### src/rtl/riscv_bus_arb_if.sv
// Dual-port memory bus: independent read and write channels, each with a request/grant handshake.
// Read data returns one cycle after a read grant.
interface dualport_bus #(
    parameter int AW = 32,
    parameter int DW = 32
);
    logic            rd_req;
    logic [3:0]      rd_be;
    logic [AW-1:0]   rd_addr;
    logic            rd_gnt;
    logic [DW-1:0]   rd_data;
    logic            wr_req;
    logic [3:0]      wr_be;
    logic [AW-1:0]   wr_addr;
    logic [DW-1:0]   wr_data;
    logic            wr_gnt;

    modport master (
        output rd_req, rd_be, rd_addr, wr_req, wr_be, wr_addr, wr_data,
        input  rd_gnt, rd_data, wr_gnt
    );

    modport slave (
        input  rd_req, rd_be, rd_addr, wr_req, wr_be, wr_addr, wr_data,
        output rd_gnt, rd_data, wr_gnt
    );
endinterface

### src/rtl/riscv_bus_arb.sv
// Read-channel arbiter between instruction fetch and load/store onto one memory port.
// Stalled reads lock the owner; a bounded-wait counter keeps fetch from starving.
module riscv_bus_arb #(
    parameter int MAX_WAIT = 4
) (
    input  logic       clk,
    input  logic       rst_n,
    dualport_bus.slave  ifu_port,
    dualport_bus.slave  lsu_port,
    dualport_bus.master mem_port
);

    localparam logic [3:0] LP_MAX_WAIT = 4'(MAX_WAIT);
    localparam logic       LP_IFU      = 1'b0;
    localparam logic       LP_LSU      = 1'b1;

    logic       r_lock_vld;
    logic       r_lock_id;
    logic       r_resp_vld;
    logic       r_resp_id;
    logic [3:0] r_wait_cnt;

    logic       w_sel;
    logic       w_sel_req;
    logic       w_stall;
    logic       w_grant;
    logic       w_ifu_gnt;
    logic       w_lsu_gnt;
    logic       w_unused_ifu_wr;

    // Owner selection: an outstanding stall always wins, then a starved fetch.
    always_comb begin
        w_sel = LP_IFU;
        if (r_lock_vld) begin
            w_sel = r_lock_id;
        end else if (ifu_port.rd_req && (r_wait_cnt == LP_MAX_WAIT)) begin
            w_sel = LP_IFU;
        end else if (lsu_port.rd_req) begin
            w_sel = LP_LSU;
        end else begin
            w_sel = LP_IFU;
        end
    end

    assign w_sel_req = (w_sel == LP_LSU) ? lsu_port.rd_req : ifu_port.rd_req;
    assign w_stall   = w_sel_req && !mem_port.rd_gnt;
    assign w_grant   = w_sel_req && mem_port.rd_gnt;

    assign mem_port.rd_req  = w_sel_req;
    assign mem_port.rd_be   = !w_sel_req ? '0
                            : ((w_sel == LP_LSU) ? lsu_port.rd_be : ifu_port.rd_be);
    assign mem_port.rd_addr = !w_sel_req ? '0
                            : ((w_sel == LP_LSU) ? lsu_port.rd_addr : ifu_port.rd_addr);

    // Grants are forced low while reset is held so no requester sees a stray handshake.
    assign w_ifu_gnt = rst_n && (w_sel == LP_IFU) && mem_port.rd_gnt;
    assign w_lsu_gnt = rst_n && (w_sel == LP_LSU) && mem_port.rd_gnt;

    assign ifu_port.rd_gnt = w_ifu_gnt;
    assign lsu_port.rd_gnt = w_lsu_gnt;

    assign ifu_port.rd_data = (r_resp_vld && (r_resp_id == LP_IFU)) ? mem_port.rd_data : '0;
    assign lsu_port.rd_data = (r_resp_vld && (r_resp_id == LP_LSU)) ? mem_port.rd_data : '0;

    // Write channel belongs to load/store alone and is not arbitrated.
    assign mem_port.wr_req  = lsu_port.wr_req;
    assign mem_port.wr_be   = lsu_port.wr_be;
    assign mem_port.wr_addr = lsu_port.wr_addr;
    assign mem_port.wr_data = lsu_port.wr_data;
    assign lsu_port.wr_gnt  = mem_port.wr_gnt;
    assign ifu_port.wr_gnt  = 1'b0;

    assign w_unused_ifu_wr = ^{ifu_port.wr_req, ifu_port.wr_be,
                               ifu_port.wr_addr, ifu_port.wr_data};

    always_ff @(posedge clk or negedge rst_n) begin
        if (!rst_n) begin
            r_lock_vld <= 1'b0;
            r_lock_id  <= 1'b0;
            r_resp_vld <= 1'b0;
            r_resp_id  <= 1'b0;
            r_wait_cnt <= 4'd0;
        end else begin
            // A stalled owner stays locked; a grant or a dropped request releases it.
            r_lock_vld <= w_stall;
            if (w_stall) begin
                r_lock_id <= w_sel;
            end

            r_resp_vld <= w_grant;
            if (w_grant) begin
                r_resp_id <= w_sel;
            end

            if (ifu_port.rd_req && !w_ifu_gnt) begin
                if (r_wait_cnt != LP_MAX_WAIT) begin
                    r_wait_cnt <= r_wait_cnt + 4'd1;
                end
            end else begin
                r_wait_cnt <= 4'd0;
            end
        end
    end

endmodule

### src/flat_wrapper.sv
// flat-port wrapper written by rule: the top's interface ports become plain ports
module riscv_bus_arb_flat 
#(
    parameter int MAX_WAIT = 4
)
  (clk, rst_n, ifu_port_rd_req, ifu_port_rd_be, ifu_port_rd_addr, ifu_port_wr_req, ifu_port_wr_be, ifu_port_wr_addr, ifu_port_wr_data, ifu_port_rd_gnt, ifu_port_rd_data, ifu_port_wr_gnt, lsu_port_rd_req, lsu_port_rd_be, lsu_port_rd_addr, lsu_port_wr_req, lsu_port_wr_be, lsu_port_wr_addr, lsu_port_wr_data, lsu_port_rd_gnt, lsu_port_rd_data, lsu_port_wr_gnt, mem_port_rd_req, mem_port_rd_be, mem_port_rd_addr, mem_port_wr_req, mem_port_wr_be, mem_port_wr_addr, mem_port_wr_data, mem_port_rd_gnt, mem_port_rd_data, mem_port_wr_gnt);
  dualport_bus ifu_port_i ();
  dualport_bus lsu_port_i ();
  dualport_bus mem_port_i ();
  input  logic clk;
  input  logic rst_n;
  input wire logic [$bits(ifu_port_i.rd_req)-1:0] ifu_port_rd_req;
  input wire logic [$bits(ifu_port_i.rd_be)-1:0] ifu_port_rd_be;
  input wire logic [$bits(ifu_port_i.rd_addr)-1:0] ifu_port_rd_addr;
  input wire logic [$bits(ifu_port_i.wr_req)-1:0] ifu_port_wr_req;
  input wire logic [$bits(ifu_port_i.wr_be)-1:0] ifu_port_wr_be;
  input wire logic [$bits(ifu_port_i.wr_addr)-1:0] ifu_port_wr_addr;
  input wire logic [$bits(ifu_port_i.wr_data)-1:0] ifu_port_wr_data;
  output wire logic [$bits(ifu_port_i.rd_gnt)-1:0] ifu_port_rd_gnt;
  output wire logic [$bits(ifu_port_i.rd_data)-1:0] ifu_port_rd_data;
  output wire logic [$bits(ifu_port_i.wr_gnt)-1:0] ifu_port_wr_gnt;
  input wire logic [$bits(lsu_port_i.rd_req)-1:0] lsu_port_rd_req;
  input wire logic [$bits(lsu_port_i.rd_be)-1:0] lsu_port_rd_be;
  input wire logic [$bits(lsu_port_i.rd_addr)-1:0] lsu_port_rd_addr;
  input wire logic [$bits(lsu_port_i.wr_req)-1:0] lsu_port_wr_req;
  input wire logic [$bits(lsu_port_i.wr_be)-1:0] lsu_port_wr_be;
  input wire logic [$bits(lsu_port_i.wr_addr)-1:0] lsu_port_wr_addr;
  input wire logic [$bits(lsu_port_i.wr_data)-1:0] lsu_port_wr_data;
  output wire logic [$bits(lsu_port_i.rd_gnt)-1:0] lsu_port_rd_gnt;
  output wire logic [$bits(lsu_port_i.rd_data)-1:0] lsu_port_rd_data;
  output wire logic [$bits(lsu_port_i.wr_gnt)-1:0] lsu_port_wr_gnt;
  output wire logic [$bits(mem_port_i.rd_req)-1:0] mem_port_rd_req;
  output wire logic [$bits(mem_port_i.rd_be)-1:0] mem_port_rd_be;
  output wire logic [$bits(mem_port_i.rd_addr)-1:0] mem_port_rd_addr;
  output wire logic [$bits(mem_port_i.wr_req)-1:0] mem_port_wr_req;
  output wire logic [$bits(mem_port_i.wr_be)-1:0] mem_port_wr_be;
  output wire logic [$bits(mem_port_i.wr_addr)-1:0] mem_port_wr_addr;
  output wire logic [$bits(mem_port_i.wr_data)-1:0] mem_port_wr_data;
  input wire logic [$bits(mem_port_i.rd_gnt)-1:0] mem_port_rd_gnt;
  input wire logic [$bits(mem_port_i.rd_data)-1:0] mem_port_rd_data;
  input wire logic [$bits(mem_port_i.wr_gnt)-1:0] mem_port_wr_gnt;
  assign ifu_port_i.rd_req = ifu_port_rd_req;
  assign ifu_port_i.rd_be = ifu_port_rd_be;
  assign ifu_port_i.rd_addr = ifu_port_rd_addr;
  assign ifu_port_i.wr_req = ifu_port_wr_req;
  assign ifu_port_i.wr_be = ifu_port_wr_be;
  assign ifu_port_i.wr_addr = ifu_port_wr_addr;
  assign ifu_port_i.wr_data = ifu_port_wr_data;
  assign ifu_port_rd_gnt = ifu_port_i.rd_gnt;
  assign ifu_port_rd_data = ifu_port_i.rd_data;
  assign ifu_port_wr_gnt = ifu_port_i.wr_gnt;
  assign lsu_port_i.rd_req = lsu_port_rd_req;
  assign lsu_port_i.rd_be = lsu_port_rd_be;
  assign lsu_port_i.rd_addr = lsu_port_rd_addr;
  assign lsu_port_i.wr_req = lsu_port_wr_req;
  assign lsu_port_i.wr_be = lsu_port_wr_be;
  assign lsu_port_i.wr_addr = lsu_port_wr_addr;
  assign lsu_port_i.wr_data = lsu_port_wr_data;
  assign lsu_port_rd_gnt = lsu_port_i.rd_gnt;
  assign lsu_port_rd_data = lsu_port_i.rd_data;
  assign lsu_port_wr_gnt = lsu_port_i.wr_gnt;
  assign mem_port_rd_req = mem_port_i.rd_req;
  assign mem_port_rd_be = mem_port_i.rd_be;
  assign mem_port_rd_addr = mem_port_i.rd_addr;
  assign mem_port_wr_req = mem_port_i.wr_req;
  assign mem_port_wr_be = mem_port_i.wr_be;
  assign mem_port_wr_addr = mem_port_i.wr_addr;
  assign mem_port_wr_data = mem_port_i.wr_data;
  assign mem_port_i.rd_gnt = mem_port_rd_gnt;
  assign mem_port_i.rd_data = mem_port_rd_data;
  assign mem_port_i.wr_gnt = mem_port_wr_gnt;
  riscv_bus_arb #(.MAX_WAIT(MAX_WAIT)) u_core (.clk(clk), .rst_n(rst_n), .ifu_port(ifu_port_i), .lsu_port(lsu_port_i), .mem_port(mem_port_i));
endmodule
### config.mk
export PLATFORM = asap7
export DESIGN_NAME = riscv_bus_arb_flat
export DESIGN_NICKNAME = d
export VERILOG_FILES = /design/src/rtl/riscv_bus_arb_if.sv /design/src/rtl/riscv_bus_arb.sv /design/src/flat_wrapper.sv
export SDC_FILE = /design/constraint.sdc
export NUM_CORES = 1
export LEC_CHECK = 0
export BUFFER_PORTS_ARGS = -buffer_cell BUFx4_ASAP7_75t_R
export CELL_PAD_IN_SITES_DETAIL_PLACEMENT = 1
export CELL_PAD_IN_SITES_GLOBAL_PLACEMENT = 2
export CORE_UTILIZATION = 13
export CORNER = TC
export DETAILED_ROUTE_END_ITERATION = 10
export MAX_ROUTING_LAYER = M5
export PLACE_DENSITY = 0.85
export SLEW_MARGIN = 0
export SYNTH_ARGS = -nofsm -noshare
export SYNTH_HDL_FRONTEND = slang
export SYNTH_SLANG_ARGS = --single-unit
### constraint.sdc
# times in ps, capacitances in fF
create_clock -name clk -period 610 [get_ports clk]
set_input_delay 122 -clock clk [delete_from_list [all_inputs] [get_ports clk]]
set_output_delay 122 -clock clk [all_outputs]
set_load 0.5 [all_outputs]
==> results of run 1 <==
## layer usage
| layer | vias up | GRT usage [%] | share of wire [%] |
|---|---|---|---|
| M7 | - | - | 0 |
| M6 | 0 | - | 0 |
| M5 | 0 | 3.733 | 15 |
| M4 | 273 | 3.659 | 14 |
| M3 | 277 | 7.560 | 36 |
| M2 | 1527 | 9.898 | 34 |
| M1 | 1246 | - | - |
## cell families (layout without fill, tap and decap cells)
| logic type | Yosys count | after routing | synth area share (%) |
|---|---|---|---|
| AND/OR/NAND/NOR | 119 | 119 | 34.94 |
| buffers and inverters | 106 | 223 | 26.38 |
| AO/OA/AOI/OAI | 80 | 80 | 27.34 |
| flip-flops | 8 | 8 | 9.995 |
| other | 2 | 9 | 0.2883 |
| XOR/XNOR | 2 | 2 | 1.057 |
## layout by cell type (no fill, tap or decap)
cell type,instances
BUFx4,214
OA21x2,73
AND3x1,72
AND2x2,36
DFFASRHQNx1,8
TIEHIx1,8
INVx1,5
BUFx3,4
NOR2x1,3
AND4x2,3
AO21x1,3
AOI21x1,2
XOR2x2,2
AO211x2,1
OR2x2,1
NAND3x1,1
NAND2x1,1
OR3x1,1
AND5x1,1
OAI21x1,1
TIELOx1,1
## per-stage QoR
stage / cell area, um^2 / setup slack, ps
floorplan: 30.65 / 219.8
global placement: 48.01 / 124.8
detailed placement: 48.01 / 124.6
CTS: 48.32 / 124.5
global route: 48.32 / 113.4
finish: 48.32 / 122.8
## cell type report
class                      instances  area (um^2)  share of cell area, %
tap                              112        3.266                  6.759
timing repair buffer             215        21.88                  45.29
tie                                9       0.3937                 0.8147
sequential                         8        3.033                  6.276
multi-input combinational        201        19.22                  39.77
clock buffer                       3       0.3062                 0.6337
inverter                           5       0.2187                 0.4526
## sequential cells by signal (all words and copies together) (netlist names)
| signal | cells |
|---|---|
| u_core.r_resp_id | 1 |
| u_core.r_lock_vld | 1 |
| u_core.r_wait_cnt | 4 |
| u_core.r_lock_id | 1 |
| u_core.r_resp_vld | 1 |
## power by group
part | switching [mW] | leakage (nW) | internal, mW
combinational | 0.0400 | 50.7 | 0.0774
sequential | 0.00208 | 1.27 | 0.0135
clock | 0.00512 | 0.358 | 0.00879
## critical path: stages
cell and delay [ps]:
BUFx4 27, AND4x2 23, NAND3x1 40, BUFx3 54, AND3x1 36, OA21x2 23
BUFx4 23
## worst paths after layout
path | startpoint | endpoint | slack, ps
worst max-delay path | ifu_port_rd_req | mem_port_rd_addr[29] | 123
worst min-delay path | rst_n | u_core.r_resp_vld$_DFF_PN0_ | 76
worst max register to register | u_core.r_lock_id$_DFFE_PN0P_ | u_core.r_wait_cnt[2]$_DFFE_PN0P_ | 331
worst min register to register | u_core.r_wait_cnt[2]$_DFFE_PN0P_ | u_core.r_wait_cnt[2]$_DFFE_PN0P_ | 78
max in group asynchronous | rst_n | u_core.r_wait_cnt[1]$_DFFE_PN0P_ | 522
min in group clk | u_core.r_wait_cnt[2]$_DFFE_PN0P_ | u_core.r_wait_cnt[2]$_DFFE_PN0P_ | 78
==> flow_summary.ini, run 1 <==
[status]
status = finished, final reports clean

[timing]
fmax_mhz = 2053
slew_headroom_pct = 27.81
holdWs_ps = 75.87
grt_setup_unrepaired = no
fin_crit_sh_pct = 79.86
final.setup.tns_ps = 0
setup_violations = 0
tightest_slew_ps = 231.0
hold_viol = 0
fin_crit_ps = 487.2
finClkSkew_ps = 1.283
slew_viol_final = 0

[detailed_routing]
viasPerCell = 6.009
drtAntennaViolNets = 0
vias = 3323
drc_errors = 0
wl_m3_um = 464
drtIter0Drc = 22
routed_wl_um = 1287
drt_pre_antenna_iters = 3
m2_length_um = 441
wl_per_cell_um = 2.327
m4_length_um = 184

[clocking]
cts.path.max_buffers = 2
clk_latency_ps = 46
clk_pin_slew_worst_paths_ps = 13
htree_levels = 1
clock-root-buffer = BUFx4
post_cts_resized = 0
cts.sinks = 8
postCtsHoldBufs = 0
post-cts-setup-buffers = 0
cts_tree = done
numCtsBuffers = 3

[power]
vdd_ir_drop_max_mv = 0.7395
p_leak_nw = 52.34
cellPowerDensity_nw_per_um2 = 3042
fin_total_pwr_mw = 0.1470

[synthesis]
yosys.area.top_type = OA21x2
synth_seq_cells = 8
synthTopCellsByArea = OA21x2 25%, BUFx2 21%, AND3x1 21%
syn_area_um2 = 30.34
ys_types = 22
synth_seq_area_share_pct = 9.995
ys_async_sr_fraction_pct = 100.0
avgSynthCellArea_um2 = 0.09571
synth_most_common_cell = BUFx2
synth_common_cells = 88 x BUFx2, 73 x OA21x2, 72 x AND3x1
postSynthCellCount = 317
synth-main-ff-cell = DFFASRHQNx1
yosysWarnings = 1
yosysTopAreaCellShare_pct = 24.56

[die]
dieWidth_um = 17.28
fp.coreArea_um2 = 230.2
die_y_um = 17.28
row_count = 56
io_pins = 422
start_util_pct = 13.18
die_area_um2 = 298.5

[worst_setup_path]
critPathMaxFanout = 30
crit_type = primary input to output port
r2r_cells = 4
cp-start-kind = primary input
required_ps = 488
cp_data_arrival_time_ps = 365
cp-end-kind = output port

[final_layout]
nets = 691
drive_above_1_share_pct = 75.74
post-route-util_pct = 20.99
fillCellCount = 1185
syn_to_final_growth_pct = 59.25
antenna_cells = 0
post_layout_nonfiller_instances = 553

[place]
hpwl_um = 1048
dp.cells = 550
numPortBuffers = 211
gp_congestion = 0.5564

[global_route]
grt_overflow = 0
grt_pass1_vias = 3217
track_usage_pct = 6.407
grt_start_max_net_pins = 42
grt_pass1_wl_um = 1888

[worst_hold_path]
min_path_type = primary input to asynchronous set/reset pin

[flow_run]
maxCapViolCount = 0
No activity file was read; power rests on OpenSTA's default activity.
==> run 2, diff against run 1 <==
--- a/config.mk
+++ b/config.mk
@@ -5,14 +5,15 @@
 export SDC_FILE = /design/constraint.sdc
 export NUM_CORES = 1
 export LEC_CHECK = 0
+export ABC_AREA = 1
 export BUFFER_PORTS_ARGS = -buffer_cell BUFx4_ASAP7_75t_R
 export CELL_PAD_IN_SITES_DETAIL_PLACEMENT = 1
 export CELL_PAD_IN_SITES_GLOBAL_PLACEMENT = 2
-export CORE_UTILIZATION = 13
+export CORE_UTILIZATION = 12
 export CORNER = TC
 export DETAILED_ROUTE_END_ITERATION = 10
 export MAX_ROUTING_LAYER = M5
-export PLACE_DENSITY = 0.85
+export PLACE_DENSITY = 0.74
 export SLEW_MARGIN = 0
 export SYNTH_ARGS = -nofsm -noshare
 export SYNTH_HDL_FRONTEND = slang
==> constraint.sdc (replaced) <==
# times in ps, capacitances in fF
create_clock -name clk -period 425 [get_ports clk]
set_input_delay 85 -clock clk [delete_from_list [all_inputs] [get_ports clk]]
set_output_delay 85 -clock clk [all_outputs]
set_load 0.5 [all_outputs]
==> run 2 against run 1 <==
Against the previous run: first-iteration DRC count up 140%; global-route usage down 1.2 points; worst hold slack got worse by 37 ps; combinational power rose by 67%; clock power is 42% higher; sequential cell count is the same; synthesized cell count is 1.3% higher; sequential share of layout area decreased by 0.58 points; final cell count is 4.9% higher; count of clock-buffer cells in the layout unchanged; utilization is 1.7 points lower; largest cell class unchanged.
==> flow_summary.ini, run 2 <==
[final_layout]
fillCellCount = 1343
seqCellArea_um2 = 3.033
largest_reg_flops = 4
multi_input_area_um2 = 22.38
top_register = u_core.r_wait_cnt
drive_above_1_share_pct = 52.84
antenna_cells = 0
final_cell_mix = 214 x BUFx4, 64 x AND3x1, 41 x NAND2x1
nets = 708
syn_to_final_growth_pct = 57.78
final_common_cell = BUFx4

[place]
gp_congestion = 0.5808
dp_slack_ps = 27.88
numPortBuffers = 211
hpwl_um = 1025

[worst_setup_path]
cp_data_arrival_time_ps = 319
required_ps = 340
cp-end-kind = output port
crit_type = flip-flop to output port
reg2reg_slack_ps = 156
critPathMaxFanout = 28
cp-start-kind = flip-flop
r2r_start = u_core.r_lock_vld$_DFF_PN0_
cp-startpoint = u_core.r_lock_vld$_DFF_PN0_

[detailed_routing]
drtIter0Drc = 52
routed_wl_um = 1201
drc_errors = 0
drtAntennaViolNets = 0
viasPerCell = 5.602
vias = 3249
drt_pre_antenna_iters = 3
wl_per_cell_um = 2.071

[synthesis]
synth_seq_cells = 8
ys_async_sr_fraction_pct = 100.0
synth-main-ff-cell = DFFASRHQNx1
synthTopCellsByArea = BUFx2 18%, NAND3x1 18%, AND3x1 17%
yosysTopAreaCellShare_pct = 18.37
yosysWarnings = 1
ys_types = 22
avgSynthCellArea_um2 = 0.1051
postSynthCellCount = 321
synth_seq_area_share_pct = 8.989
yosys.area.top_type = BUFx2
syn_area_um2 = 33.74
synth_most_common_cell = BUFx2
synth_common_cells = 85 x BUFx2, 64 x AND3x1, 41 x NAND2x1

[clocking]
cts.sinks = 8
clk_pin_slew_worst_paths_ps = 13
clk_latency_ps = 46
numCtsBuffers = 3
cts.path.max_buffers = 2
htree_levels = 1
postCtsHoldBufs = 0
cts_tree = done
clock-root-buffer = BUFx4

[power]
vdd_ir_drop_max_mv = 1.183
cellPowerDensity_nw_per_um2 = 4477
p_leak_nw = 50.87

[global_route]
grt_pass1_wl_um = 1774
grt_overflow = 0
grt_pass1_vias = 3345
grt_start_max_net_pins = 38
track_usage_pct = 5.177

[die]
row_count = 61
dieWidth_um = 18.77
start_util_pct = 12.24
io_pins = 422
die_area_um2 = 352.2
die_y_um = 18.77
fp.coreArea_um2 = 275.7

[timing]
tightest_slew_ps = 102.8
grt_setup_unrepaired = no
fin_crit_ps = 404.1
fin_crit_sh_pct = 95.09
fin_ws_ps = 20.88
hold_viol = 0
slew_headroom_pct = 67.87
fmax_mhz = 2475
setup_violations = 0
finClkSkew_ps = 1.195
final.setup.tns_ps = 0
slew_viol_final = 0

[status]
status = finished, final reports clean

[flow_run]
maxCapViolCount = 0

[worst_hold_path]
min_path_type = primary input to asynchronous set/reset pin
==> run 2: cell types whose count changed in the layout (fill, tap and decap cells not counted), moves of 4 or more <==
cell,previous run,this run
OA21x2,73,0
NAND2x1,1,41
NAND3x1,1,37
AND2x2,36,2
AOI21x1,2,36
AND3x1,72,64
BUFx3,4,9
BUFx6f,0,5
NAND2x2,0,4
NOR2x1,3,7
OAI21x1,1,5
==> run 2: per-layer routing <==
metal	part of all wire (%)	wire length (um)	global-route usage [%]
M2	36	432	8.294
M3	36	433	6.367
M4	21	258	3.950
M5	6.3	76	1.260
M6	0	0	-
M7	0	0	-
==> run 2: cell families after synthesis <==
group | count (synthesis) | synth area share (%)
AND/OR/NAND/NOR | 159 | 50.69
buffers and inverters | 108 | 24.42
AO/OA/AOI/OAI | 42 | 14.69
flip-flops | 8 | 8.989
XOR/XNOR | 2 | 0.9507
other | 2 | 0.2593
==> run 2: path summary, 6_finish.rpt <==
| check | to | depth (start not counted) |
|---|---|---|
| max reg2reg | u_core.r_wait_cnt[1]$_DFFE_PN0P_ | 6 |
| min reg2reg | u_core.r_wait_cnt[0]$_DFFE_PN0P_ | 2 |
| min | u_core.r_wait_cnt[3]$_DFFE_PN0P_ | 1 |
| max in group asynchronous | u_core.r_resp_vld$_DFF_PN0_ | 1 |
| min in group clk | u_core.r_lock_vld$_DFF_PN0_ | 2 |
| max | mem_port_rd_addr[28] | 7 |
==> run 2: final cells by class <==
class | instances | share of cell area (%)
clock buffer | 3 | 0.5752
inverter | 10 | 0.9586
multi-input combinational | 203 | 42.04
tap | 122 | 6.683
tie | 9 | 0.7395
timing repair buffer | 225 | 43.30
sequential | 8 | 5.697
==> run 2: power by group <==
| group | internal (mW) | leakage [nW] | switching (mW) |
|---|---|---|---|
| clock | 0.0126 | 0.358 | 0.00720 |
| sequential | 0.0195 | 1.27 | 0.00196 |
| combinational | 0.105 | 49.2 | 0.0921 |
==> run 2: repair_timing <==
action / CTS / global route
setup endpoints to repair: 0 / 27
hold endpoints to repair: 0 / 0
setup buffers: 0 / 2
gates resized for setup: 0 / 1
==> run 2: per-stage QoR <==
stage | cells | util, % | hold WS [ps] | instance area (um^2) | total power [mW]
finish | 580 | 19.31 | 39.22 | 53.23 | 0.2383
detailed placement | 575 | 19.13 | 72.60 | 52.74 | 0.2219
global route | 580 | 19.31 | 39.13 | 53.23 | 0.2517
floorplan | 328 | - | 63.84 | 34.04 | 0.1390
global placement | 575 | 19.13 | 72.23 | 52.74 | 0.2223
CTS | 578 | 19.24 | 39.13 | 53.04 | 0.2424
==> run 2: critical path, stage by stage, from the launching register on <==
cell         delay (ps)
DFFASRHQNx1          69
NOR2x1               29
INVx3                33
NAND2x2              26
BUFx6f               33
NAND2x1              19
AOI21x1              15
BUFx4                28
==> run 3, diff against run 2 <==
--- a/config.mk
+++ b/config.mk
@@ -7,13 +7,14 @@
 export LEC_CHECK = 0
 export ABC_AREA = 1
 export BUFFER_PORTS_ARGS = -buffer_cell BUFx4_ASAP7_75t_R
-export CELL_PAD_IN_SITES_DETAIL_PLACEMENT = 1
-export CELL_PAD_IN_SITES_GLOBAL_PLACEMENT = 2
-export CORE_UTILIZATION = 12
+export CELL_PAD_IN_SITES_DETAIL_PLACEMENT = 0
+export CELL_PAD_IN_SITES_GLOBAL_PLACEMENT = 1
+export CORE_UTILIZATION = 17
 export CORNER = TC
+export CTS_BUF_LIST = BUFx8_ASAP7_75t_R
 export DETAILED_ROUTE_END_ITERATION = 10
 export MAX_ROUTING_LAYER = M5
-export PLACE_DENSITY = 0.74
+export PLACE_DENSITY = 0.75
 export SLEW_MARGIN = 0
 export SYNTH_ARGS = -nofsm -noshare
 export SYNTH_HDL_FRONTEND = slang
==> run 3 against run 2 <==
Against the previous run: non-clock buffer count shrank 4; final cell count shrank 4.1%; die area shrank 27%; worst hold slack gained 4.9 ps; utilization grew 7.9 points; worst setup slack lost 1.4 ps; fmax shrank 0.34%; sequential share of layout area grew 0.066 points; clock skew shrank 0.38 ps; combinational power is essentially flat; via count grew 3.1%; cell area shrank 1.2%; largest cell class unchanged; largest power group unchanged.
==> flow_summary.ini, run 3 (synthesized netlist as in run 2, its figures left out) <==
[detailed_routing]
drt_pre_antenna_iters = 3
drc_errors = 0
m2_length_um = 419
wl_m3_um = 411
wl_per_cell_um = 2.156
top_layer = M5
drtIter0Drc = 44
routed_wl_um = 1199
drtAntennaViolNets = 0
m4_length_um = 269
vias = 3350
viasPerCell = 6.025

[final_layout]
top_register = u_core.r_wait_cnt
antenna_cells = 0
largest_reg_flops = 4
drive_above_1_share_pct = 52.42
final_common_cell = BUFx4
nets = 704
fillCellCount = 842
syn_to_final_growth_pct = 55.96
final_cell_mix = 211 x BUFx4, 64 x AND3x1, 41 x NAND2x1

[die]
io_pins = 422
die_area_um2 = 258.8
start_util_pct = 17.45
fp.coreArea_um2 = 193.3
row_count = 51
die_y_um = 16.09
dieWidth_um = 16.09

[flow_run]
maxCapViolCount = 0

[worst_setup_path]
cp-startpoint = u_core.r_lock_vld$_DFF_PN0_
crit_path_top_delay_cell = DFFASRHQNx1
crit_family = buffers and inverters
crit_chain = NOR2x1, INVx2, BUFx6f, NAND3x1, AOI21x1, BUFx4
critPathMaxFanout = 29
slowest_delay_ps = 68
required_ps = 340
cp-start-kind = flip-flop
cp_data_arrival_time_ps = 320
crit_buf_inv = 3
r2r_start = u_core.r_lock_vld$_DFF_PN0_
crit_type = flip-flop to output port
cp-end-kind = output port

[clocking]
cts.path.max_buffers = 2
post-cts-setup-buffers = 0
clk_pin_slew_worst_paths_ps = 10
cts_tree = done
post_cts_resized = 0
htree_levels = 1
cts.sinks = 8
numCtsBuffers = 3
clock-root-buffer = BUFx8
clk_latency_ps = 42
postCtsHoldBufs = 0

[timing]
fin_crit_sh_pct = 95.41
fmax_mhz = 2466
slew_viol_final = 0
slew_headroom_pct = 64.92
finClkSkew_ps = 0.8190
tightest_slew_ps = 112.3
grt_setup_unrepaired = no
final.setup.tns_ps = 0
fin_crit_ps = 405.5
hold_viol = 0
setup_violations = 0

[power]
fin_total_pwr_mw = 0.2492
p_leak_nw = 50.84
switching_share_pct = 40.68
vdd_ir_drop_max_mv = 1.117
p_int_mw = 0.1478
seq_power_share_pct = 8.6
clkPwrFrac_pct = 12.9
combPwrFrac_pct = 78.5
switchingPower_mw = 0.1014
cellPowerDensity_nw_per_um2 = 4735

[place]
gp_congestion = 0.5966
hpwl_um = 1043
numPortBuffers = 211

[global_route]
grt_pass1_vias = 3311
grt_pass1_wl_um = 1798
grt_overflow = 0
grt_start_max_net_pins = 41
track_usage_pct = 6.957

[status]
status = finished, final reports clean

[worst_hold_path]
min_path_type = primary input to asynchronous set/reset pin
run 3: stage by stage:
stage / util [%] / instance area (um^2) / hold slack (ps) / std cells / setup WS (ps)
after floorplan: - / 34.04 / 63.84 / 328 / 119.4
after global placement: 26.95 / 52.09 / 71.71 / 553 / 49.14
after detailed placement: 26.95 / 52.09 / 72.20 / 553 / 43.64
after CTS: 27.22 / 52.62 / 44.68 / 556 / 27.06
after global routing: 27.22 / 52.62 / 44.86 / 556 / 12.17
final: 27.22 / 52.62 / 44.10 / 556 / 19.52
run 3: path summary, 6_finish.rpt:
kind,end,slack [ps],cells past startpoint
max in group asynchronous,u_core.r_lock_id$_DFFE_PN0P_,369,1
worst min-delay path,u_core.r_wait_cnt[2]$_DFFE_PN0P_,44,1
worst min register to register,u_core.r_resp_id$_DFFE_PN0P_,72,3
worst max-delay path,mem_port_rd_addr[29],20,6
min in group clk,u_core.r_resp_id$_DFFE_PN0P_,72,3
worst max register to register,u_core.r_wait_cnt[1]$_DFFE_PN0P_,150,6
run 3: area by class of cell:
| type | instances | area (um^2) | share of cell area [%] |
|---|---|---|---|
| clock buffer | 3 | 0.5249 | 0.9975 |
| timing repair buffer | 221 | 22.82 | 43.36 |
| sequential | 8 | 3.033 | 5.763 |
| inverter | 10 | 0.4957 | 0.9421 |
| tap | 102 | 2.974 | 5.653 |
| multi-input combinational | 203 | 22.38 | 42.53 |
| tie | 9 | 0.3937 | 0.7481 |
run 3: power groups by stage:
stage,registers [mW],clock network [mW],logic (mW)
3_3_place_gp,0.0217,0,0.196
6_report,0.0215,0.0322,0.196
3_5_place_dp,0.0218,0,0.198
2_1_floorplan,0.0221,0,0.117
4_1_cts,0.0215,0.0323,0.199
5_1_grt,0.0217,0.0331,0.206
run 3: per-layer routing:
metal | global-route usage (%) | up-vias
M7 | - | -
M6 | - | 0
M5 | 2.782 | 0
M4 | 5.663 | 208
M3 | 7.768 | 291
M2 | 10.81 | 1594
M1 | - | 1257
